==> src/rtl/load_buffer_prefetch_pkg.sv <==
// Shared definitions for the load-buffer prefetch block: FSM encoding,
// default geometry and buffer-select constants.
package load_buffer_prefetch_pkg;

   localparam int DEPTH_DEF  = 8;
   localparam int IDX_W_DEF  = 3;
   localparam int STRIDE_DEF = 4;

   localparam logic BUF_A = 1'b0;
   localparam logic BUF_B = 1'b1;

   typedef enum logic [1:0] {
      ST_IDLE  = 2'd0,
      ST_ISSUE = 2'd1,
      ST_DRAIN = 2'd2,
      ST_DONE  = 2'd3
   } fill_state_e;

endpackage

==> src/rtl/load_buffer_prefetch_bank.sv <==
// DEPTH x 32 word buffer: synchronous clear, one write port, one
// combinational read port.
module load_buffer_bank
   import load_buffer_prefetch_pkg::*;
#(
   parameter int DEPTH = DEPTH_DEF,
   parameter int IDX_W = IDX_W_DEF
) (
   input  logic             clk,
   input  logic             clr_i,
   input  logic             we_i,
   input  logic [IDX_W-1:0] waddr_i,
   input  logic [31:0]      wdata_i,
   input  logic [IDX_W-1:0] raddr_i,
   output logic [31:0]      rdata_o
);

   logic [31:0] rd_vec [DEPTH];

   generate
      for (genvar gi = 0; gi < DEPTH; gi++) begin : g_entry
         logic [31:0] entry_q;

         // Clear wins over a write landing on the same edge.
         always_ff @(posedge clk) begin
            if (clr_i) begin
               entry_q <= '0;
            end else if (we_i && (waddr_i == IDX_W'(gi))) begin
               entry_q <= wdata_i;
            end
         end

         assign rd_vec[gi] = entry_q;
      end
   endgenerate

   assign rdata_o = rd_vec[raddr_i];

endmodule

==> src/rtl/load_buffer_prefetch.sv <==
// Prefetch FSM filling buffer A or B with DEPTH consecutive words.
// Optional write-through forwarding and early done: LOAD_BUF_BYPASS_EN.
module load_buffer_prefetch
   import load_buffer_prefetch_pkg::*;
#(
   parameter int DEPTH  = DEPTH_DEF,
   parameter int IDX_W  = IDX_W_DEF,
   parameter int STRIDE = STRIDE_DEF
) (
   input  logic             Clk,
   input  logic             Reset,
   input  logic             fill_req,
   input  logic             fill_sel,
   input  logic [31:0]      fill_base_addr,
   output logic             fill_busy,
   output logic             fill_done,
   output logic             buf_a_valid,
   output logic             buf_b_valid,
   output logic             mem_rd_en,
   output logic [31:0]      mem_rd_addr,
   input  logic [31:0]      mem_rd_data,
   input  logic [IDX_W-1:0] buf_val_1_addr,
   input  logic [IDX_W-1:0] buf_val_2_addr,
   output logic [31:0]      buf_val_1_select,
   output logic [31:0]      buf_val_2_select
);

   fill_state_e      state_q, state_d;
   logic [IDX_W-1:0] issue_cnt_q, issue_cnt_d;
   logic [IDX_W-1:0] wr_cnt_q, wr_cnt_d;
   logic             wr_pend_q, wr_pend_d;
   logic             sel_q, sel_d;
   logic [31:0]      base_q, base_d;
   logic             valid_a_q, valid_a_d;
   logic             valid_b_q, valid_b_d;
   logic             set_valid;
   logic             accept;

   always_comb begin
      state_d     = state_q;
      issue_cnt_d = issue_cnt_q;
      wr_cnt_d    = wr_cnt_q;
      sel_d       = sel_q;
      base_d      = base_q;
      valid_a_d   = valid_a_q;
      valid_b_d   = valid_b_q;
      set_valid   = 1'b0;
      accept      = 1'b0;
      wr_pend_d   = (state_q == ST_ISSUE);

      if (wr_pend_q) begin
         wr_cnt_d = wr_cnt_q + 1'b1;
      end

      case (state_q)
         ST_IDLE, ST_DONE: begin
            if (fill_req) begin
               accept = 1'b1;
            end else if (state_q == ST_DONE) begin
               state_d = ST_IDLE;
            end
         end
         ST_ISSUE: begin
            issue_cnt_d = issue_cnt_q + 1'b1;
            if (issue_cnt_q == IDX_W'(DEPTH - 1)) begin
               state_d = ST_DRAIN;
`ifdef LOAD_BUF_BYPASS_EN
               set_valid = 1'b1;
`endif
            end
         end
         ST_DRAIN: begin
            state_d = ST_DONE;
`ifndef LOAD_BUF_BYPASS_EN
            set_valid = 1'b1;
`endif
         end
         default: state_d = ST_IDLE;
      endcase

      if (set_valid) begin
         if (sel_q == BUF_A) valid_a_d = 1'b1;
         else                valid_b_d = 1'b1;
      end

      // Acceptance never coincides with set_valid, so ordering is free.
      if (accept) begin
         state_d     = ST_ISSUE;
         sel_d       = fill_sel;
         base_d      = fill_base_addr & ~32'd3;
         issue_cnt_d = '0;
         wr_cnt_d    = '0;
         if (fill_sel == BUF_A) valid_a_d = 1'b0;
         else                   valid_b_d = 1'b0;
      end
   end

   always_ff @(posedge Clk) begin
      if (!Reset) begin
         state_q     <= ST_IDLE;
         issue_cnt_q <= '0;
         wr_cnt_q    <= '0;
         wr_pend_q   <= 1'b0;
         sel_q       <= BUF_A;
         base_q      <= '0;
         valid_a_q   <= 1'b0;
         valid_b_q   <= 1'b0;
      end else begin
         state_q     <= state_d;
         issue_cnt_q <= issue_cnt_d;
         wr_cnt_q    <= wr_cnt_d;
         wr_pend_q   <= wr_pend_d;
         sel_q       <= sel_d;
         base_q      <= base_d;
         valid_a_q   <= valid_a_d;
         valid_b_q   <= valid_b_d;
      end
   end

   assign fill_busy   = (state_q == ST_ISSUE) || (state_q == ST_DRAIN);
`ifdef LOAD_BUF_BYPASS_EN
   assign fill_done   = (state_q == ST_DRAIN);
`else
   assign fill_done   = (state_q == ST_DONE);
`endif
   assign buf_a_valid = valid_a_q;
   assign buf_b_valid = valid_b_q;
   assign mem_rd_en   = (state_q == ST_ISSUE);
   assign mem_rd_addr = mem_rd_en ? (base_q + 32'(STRIDE) * 32'(issue_cnt_q)) : 32'd0;

   logic        we_a, we_b;
   logic [31:0] rdata_a, rdata_b;

   assign we_a = wr_pend_q && (sel_q == BUF_A);
   assign we_b = wr_pend_q && (sel_q == BUF_B);

   load_buffer_bank #(.DEPTH(DEPTH), .IDX_W(IDX_W)) u_bank_a (
      .clk     (Clk),
      .clr_i   (~Reset),
      .we_i    (we_a),
      .waddr_i (wr_cnt_q),
      .wdata_i (mem_rd_data),
      .raddr_i (buf_val_1_addr),
      .rdata_o (rdata_a)
   );

   load_buffer_bank #(.DEPTH(DEPTH), .IDX_W(IDX_W)) u_bank_b (
      .clk     (Clk),
      .clr_i   (~Reset),
      .we_i    (we_b),
      .waddr_i (wr_cnt_q),
      .wdata_i (mem_rd_data),
      .raddr_i (buf_val_2_addr),
      .rdata_o (rdata_b)
   );

`ifdef LOAD_BUF_BYPASS_EN
   // Write-through: a read of the entry being written sees the incoming word.
   assign buf_val_1_select = (we_a && (buf_val_1_addr == wr_cnt_q)) ? mem_rd_data : rdata_a;
   assign buf_val_2_select = (we_b && (buf_val_2_addr == wr_cnt_q)) ? mem_rd_data : rdata_b;
`else
   assign buf_val_1_select = rdata_a;
   assign buf_val_2_select = rdata_b;
`endif

endmodule

==> config.mk <==
export PLATFORM = asap7
export DESIGN_NAME = load_buffer_prefetch
export DESIGN_NICKNAME = d
export VERILOG_FILES = /design/src/rtl/load_buffer_prefetch_pkg.sv /design/src/rtl/load_buffer_prefetch_bank.sv /design/src/rtl/load_buffer_prefetch.sv
export SDC_FILE = /design/constraint.sdc
export NUM_CORES = 1
export LEC_CHECK = 0
export ABC_AREA = 0
export BUFFER_PORTS_ARGS = -buffer_cell BUFx4_ASAP7_75t_R
export CAP_MARGIN = 5
export CORE_ASPECT_RATIO = 0.5
export CORE_MARGIN = 2
export CORE_UTILIZATION = 30
export CORNER = BC
export DETAILED_ROUTE_END_ITERATION = 12
export PLACE_DENSITY = 0.53
export REMOVE_ABC_BUFFERS = 1
export SYNTH_ARGS = -nofsm -noshare
export SYNTH_HDL_FRONTEND = slang
export SYNTH_SLANG_ARGS = --single-unit
export TNS_END_PERCENT = 1
==> constraint.sdc <==
# times in ps, capacitances in fF
create_clock -name Clk -period 615 [get_ports Clk]
set_input_delay 123 -clock Clk [delete_from_list [all_inputs] [get_ports Clk]]
set_output_delay 123 -clock Clk [all_outputs]
set_load 2 [all_outputs]
==> impl_metrics.tcl, run 1 <==
set metrics [dict create \
    worst-setup-path-type "in -> out" \
    grt_remaining_overflow 0 \
    hold_viol 0 \
    yosys.area.top_type "DFFHQNx1" \
    power_density_nw_per_um2 7120 \
    antennaDiodeCount 0 \
    tightest_slew_ps 286 \
    initial_core_util_pct 30.3 \
    worstSkewPairLatency_ps 70 \
    crit_required_ps 492 \
    intPower_mw 2.27 \
    ys_ff_latch 554 \
    gp_congestion 0.524 \
    drive_gt1_share_pct 40.2 \
    timing.slew.headroom_pct 10.5 \
    synthToLayoutAreaGrowth_pct 5.74 \
    grt_pass1_wl_um 13700 \
    core_um2 1300 \
    p_sw_share_pct 22.9 \
    drv_slew 0 \
    fin_total_pwr_mw 2.95 \
    clkPwrFrac_pct 43.0 \
    fin_crit_sh_pct 77.0 \
    dp_worst_setup_slack_ps 150 \
    cts_max_path_buffers 3 \
    vias 27200 \
    dieHeight_um 29.6 \
    postLayoutCoreUtil_pct 32.0 \
    critPathArrivalTime_ps 351 \
    fin_crit_ps 474 \
    cts_buffers 28 \
    synth-xor-area-share_pct 0.696 \
    endpoint_kind "primary output" \
    p_comb_share_pct 9.7 \
    syn_area_um2 392 \
    grt_max_degree 225 \
    synthTopCellsByArea "DFFHQNx1 (41%), OA211x2 (22%), NAND2x1 (17%), BUFx2 (5.2%), OAI21x1 (2.4%)" \
    leakagePower_nw 276 \
    skew_ps 7.43 \
    io_pins 175 \
    fillers 5808 \
    holdPathStages 1 \
    critPathLaunchType "input port" \
    max_cap_viol_count 0 \
    vias_per_cell 8.35 \
    portBuffers 170 \
    die-area_um2 1630 \
    holdWs_ps 42.9 \
    ir_drop_v 0.00371 \
    rsz0062_at_grt "no" \
    p_switching_mw 0.676 \
    clock_sinks 554 \
    post-cts-setup-buffer-count 0 \
    wl_um 9180 \
    layout.nets 3023 \
    hp-class "reg -> reg" \
    clk_transition_reported_paths_ps 17 \
    setup_viol 0 \
    hpwl_um 5330 \
    rows 94 \
    synth_comb_area_leader "compound AO/OA/AOI/OAI gates" \
    grt_pass1_vias 23700 \
    ctsHoldBuffers 0 \
    tns_ps 0 \
    drtPass1Iterations 4 \
    path_max_fanout 44 \
    yosysWarnings 1 \
    ys_seq_area_share_pct 41.2 \
    wire_per_inst_um 2.82 \
    synth_compound_area_share_pct 27.6 \
    die_width_um 55.1 \
    cts.repair.resized 0 \
    yosys-top-cells-count "NAND2x1 (747), OA211x2 (743), DFFHQNx1 (554)" \
    drtIter0Drc 676 \
    fin_ws_ps 141 \
    synthAdderAreaFrac_pct 0.0856 \
    cts_tree "done" \
    yosysMostFrequentCell "NAND2x1" \
    drcViolationCount 0 \
    root_buffer "BUFx16f" \
    p_seq_share_pct 47.2 \
    status "finished, final reports clean" \
    final_antenna_net_count 0 \
    htreeDepth 1 \
    syn_inst 3027 \
    netlist.area_leader.share_pct 41.2 \
    ys.flop_type "DFFHQNx1" \
    max_freq_mhz 2110 \
    worstRegToRegCells 6 \
    yosys.area_share.simple_pct 21.8 \
    yosysUniqueCellTypes 31 \
    async_flop_share_pct 0 \
    grtUsageTotal_pct 6.48 \
    synth.avg_cell_area_um2 0.129 \
]
-- worst max-delay path, cell delays in order --
cell	delay [ps]
BUFx4	24
INVx1	14
BUFx3	37
OA211x2	43
AO21x1	16
OA21x2	20
BUFx4	21
-- logic make-up after synthesis --
logic type / Yosys count
AO/OA/AOI/OAI: 952
XOR/XNOR: 17
adder cells (fa/ha/maj): 2
buffers and inverters: 531
flip-flops: 554
other: 1
AND/OR/NAND/NOR: 970
-- layout by cell type, fill, tap and decap left out, types with 9 or more instances in the layout --
master	Yosys	layout
AND2x2	12	12
AND3x1	17	17
AO21x1	64	64
BUFx24	0	27
BUFx3	43	34
BUFx4	0	169
BUFx6f	1	9
DFFHQNx1	554	554
INVx1	209	207
NAND2x1	747	747
OA211x2	743	743
OA21x2	64	64
OAI21x1	79	79
OR2x2	68	68
OR3x1	92	85
OR4x1	18	12
XOR2x2	14	14
-- final timing paths --
kind | end | start | slack [ps]
worst max-delay path | buf_val_1_select[22] | buf_val_1_addr[0] | 141
worst min-delay path | wr_pend_q | state_q[1] | 43
worst max register to register | u_bank_a.g_entry[5].entry_q[26] | wr_cnt_q[2] | 303
worst min register to register | wr_pend_q | state_q[1] | 43
-- per-layer routing --
layer  vias up  global-route usage, %  wire length, um
M1       10300                      -                -
M6           0                      0                0
M4         212                  0.981              516
M7           -                      0                0
M5           2                   1.24              295
M3        1194                   13.5             4470
M2       15500                   15.6             3890
-- layout make-up --
class / count / area, um2 / share of cell area [%]
clock buffer: 46 / 15.5 / 3.75
clock inverter: 6 / 0.948 / 0.229
inverter: 209 / 9.17 / 2.21
tie: 2 / 0.0875 / 0.0211
tap: 284 / 8.28 / 2.00
timing repair buffer: 212 / 21.5 / 5.20
multi-input combinational: 1941 / 197 / 47.6
sequential: 554 / 162 / 39.0
-- sequential cells by signal, summed over array words and instances, names as in the netlist --
| register | cells |
|---|---|
| u_bank_a.g_entry.entry_q | 256 |
| wr_pend_q | 1 |
| buf_a_valid | 1 |
| issue_cnt_q | 3 |
| base_q | 30 |
| u_bank_b.g_entry.entry_q | 256 |
| wr_cnt_q | 3 |
| state_q | 2 |
| buf_b_valid | 1 |
| sel_q | 1 |
-- metrics by stage --
step,area (um2),std cells
final,414,3254
after floorplan,368,2706
after global routing,414,3254
after CTS,414,3254
after detailed placement,398,3202
after global placement,398,3202
-- power by group through the flow --
stage	logic, mW	clock network [mW]	registers [mW]
after global routing	0.303	1.32	1.39
after CTS	0.290	1.29	1.40
after detailed placement	0.289	0	1.44
final	0.288	1.27	1.39
after floorplan	0.151	0	1.44
after global placement	0.289	0	1.44
Power figures use the tool's default switching activity.
==> inputs of run 2 (changes only) <==
- PLACE_DENSITY: 0.53 -> 0.55
- clock period: 615 -> 420 ps (I/O delays scaled with it)
==> impl_metrics.tcl, run 2 (synthesis gave the netlist of run 1 again) <==
set metrics [dict create \
    fin_area_um2 419 \
    cts_max_path_buffers 3 \
    fin_crit_sh_pct 97.4 \
    final_cell_mix "NAND2x1 (747), OA211x2 (743), DFFHQNx1 (551)" \
    power_density_nw_per_um2 10100 \
    ctsHoldBuffers 0 \
    timing.slew.headroom_pct 17.7 \
    grt_pass1_vias 24000 \
    critPathLaunchType "register" \
    cp_slowest_stage_delay_ps 46 \
    drcViolationCount 0 \
    hpwl_um 5640 \
    cts_tree "done" \
    ir_drop_v 0.00477 \
    drtPass1Iterations 4 \
    htreeDepth 1 \
    clock_sinks 554 \
    endpoint_kind "primary output" \
    crit_chain "INVx1 > FAx1 > MAJx2 > OR4x2 > OR5x1 > XOR2x2 > AND2x2 > BUFx4" \
    drtIter0Drc 751 \
    hp-class "in -> reg" \
    synthToLayoutAreaGrowth_pct 6.86 \
    setup_viol 0 \
    vias 27400 \
    portBuffers 170 \
    rrSetupSlack_ps 120 \
    postLayoutCoreUtil_pct 32.3 \
    critPathArrivalTime_ps 325 \
    status "finished, final reports clean" \
    holdWs_ps 37.0 \
    worstSkewPairLatency_ps 71 \
    initial_core_util_pct 30.3 \
    clk_transition_reported_paths_ps 16 \
    regArea_um2 162 \
    cts_buffers 28 \
    gp_congestion 0.536 \
    die_width_um 55.1 \
    tightest_slew_ps 263 \
    placed_area_um2 402 \
    multi_input_area_um2 197 \
    path_max_fanout 6 \
    drive_gt1_share_pct 41.1 \
    top_regs "u_bank_a.g_entry.entry_q x256, u_bank_b.g_entry.entry_q x256, base_q x30" \
    worst-setup-path-type "reg -> out" \
    max_cap_viol_count 0 \
    root_buffer "BUFx16f" \
    grt_max_degree 154 \
    hold_viol 0 \
    wire_per_inst_um 2.79 \
    dieHeight_um 29.6 \
    drv_slew 0 \
    fillers 5795 \
    grt_pass1_wl_um 13800 \
    rsz0062_at_grt "no" \
    io_pins 175 \
    final_antenna_net_count 0 \
    vias_per_cell 8.33 \
    skew_ps 10.8 \
    leakagePower_nw 283 \
    max_freq_mhz 2440 \
    wl_um 9210 \
    grtUsageTotal_pct 6.51 \
    tns_ps 0 \
    antennaDiodeCount 0 \
    layout.nets 3066 \
    fin_crit_ps 409 \
    crit_required_ps 336 \
    rows 94 \
    critPathSlowestCell "DFFHQNx1" \
    fin_ws_ps 10.8 \
    grt_remaining_overflow 0 \
    dp_worst_setup_slack_ps 54.8 \
    final_common_cell "NAND2x1" \
    core_um2 1300 \
    die-area_um2 1630 \
]
## run 2: cell types whose count changed in the layout (fill, tap and decap cells not counted), sizes merged
| cell | delta |
|---|---|
| BUF | +38 |
| INV | +1 |
| CKINVDC | +2 |
## run 2: final timing paths
check | end | startpoint | depth (start not counted)
setup reg to reg | u_bank_b.g_entry[6].entry_q[27] | wr_pend_q | 6
setup / recovery | mem_rd_addr[26] | base_q[3] | 8
hold reg to reg | wr_pend_q | state_q[1] | 1
hold / removal | base_q[23] | fill_base_addr[23] | 2
## run 2: what timing repair did
action,4_1_cts,5_1_grt
setup endpoints to repair,1,1
resized for setup,3,2
setup buffers,2,3
endpoints found under the hold margin,0,0
pin swaps,0,2
## run 2: routing by layer
| layer | routed length, um | track usage (%) | vias to the layer above |
|---|---|---|---|
| M1 | - | - | 10400 |
| M2 | 4000 | 16.3 | 15700 |
| M3 | 4430 | 13.2 | 1200 |
| M4 | 532 | 0.972 | 208 |
| M5 | 248 | 1.08 | 0 |
| M6 | 0 | 0 | 0 |
| M7 | 0 | 0 | - |
## run 2: where the power goes
group          switching, mW  total (mW)  internal, mW
combinational          0.221       0.424         0.203
clock                  0.750        1.77          1.02
sequential            0.0249        2.04          2.02
## run 2: final cells by class
type	count	area share [%]
Timing Repair Buffer	255	6.35
Sequential cell	554	38.6
Clock inverter	9	0.400
Inverter	209	2.19
Tap cell	284	1.98
Clock buffer	41	3.36
Multi-Input combinational cell	1941	47.1
Tie cell	2	0.0209
## run 2: worst max-delay path: cells and delay by family, from the launching register on
family,cells,cell delay [ps]
buffers and inverters,2,34
xor gates and xnor gates,1,25
adders and majority gates,2,54
and+or+nand+nor,3,92
DFF,1,46
## run 2: stage by stage
step / power (mW) / std cells
6_report: 4.23 / 3295
5_1_grt: 4.33 / 3295
3_3_place_gp: 2.54 / 3240
3_5_place_dp: 2.54 / 3240
4_1_cts: 4.26 / 3292
2_1_floorplan: 2.33 / 2706
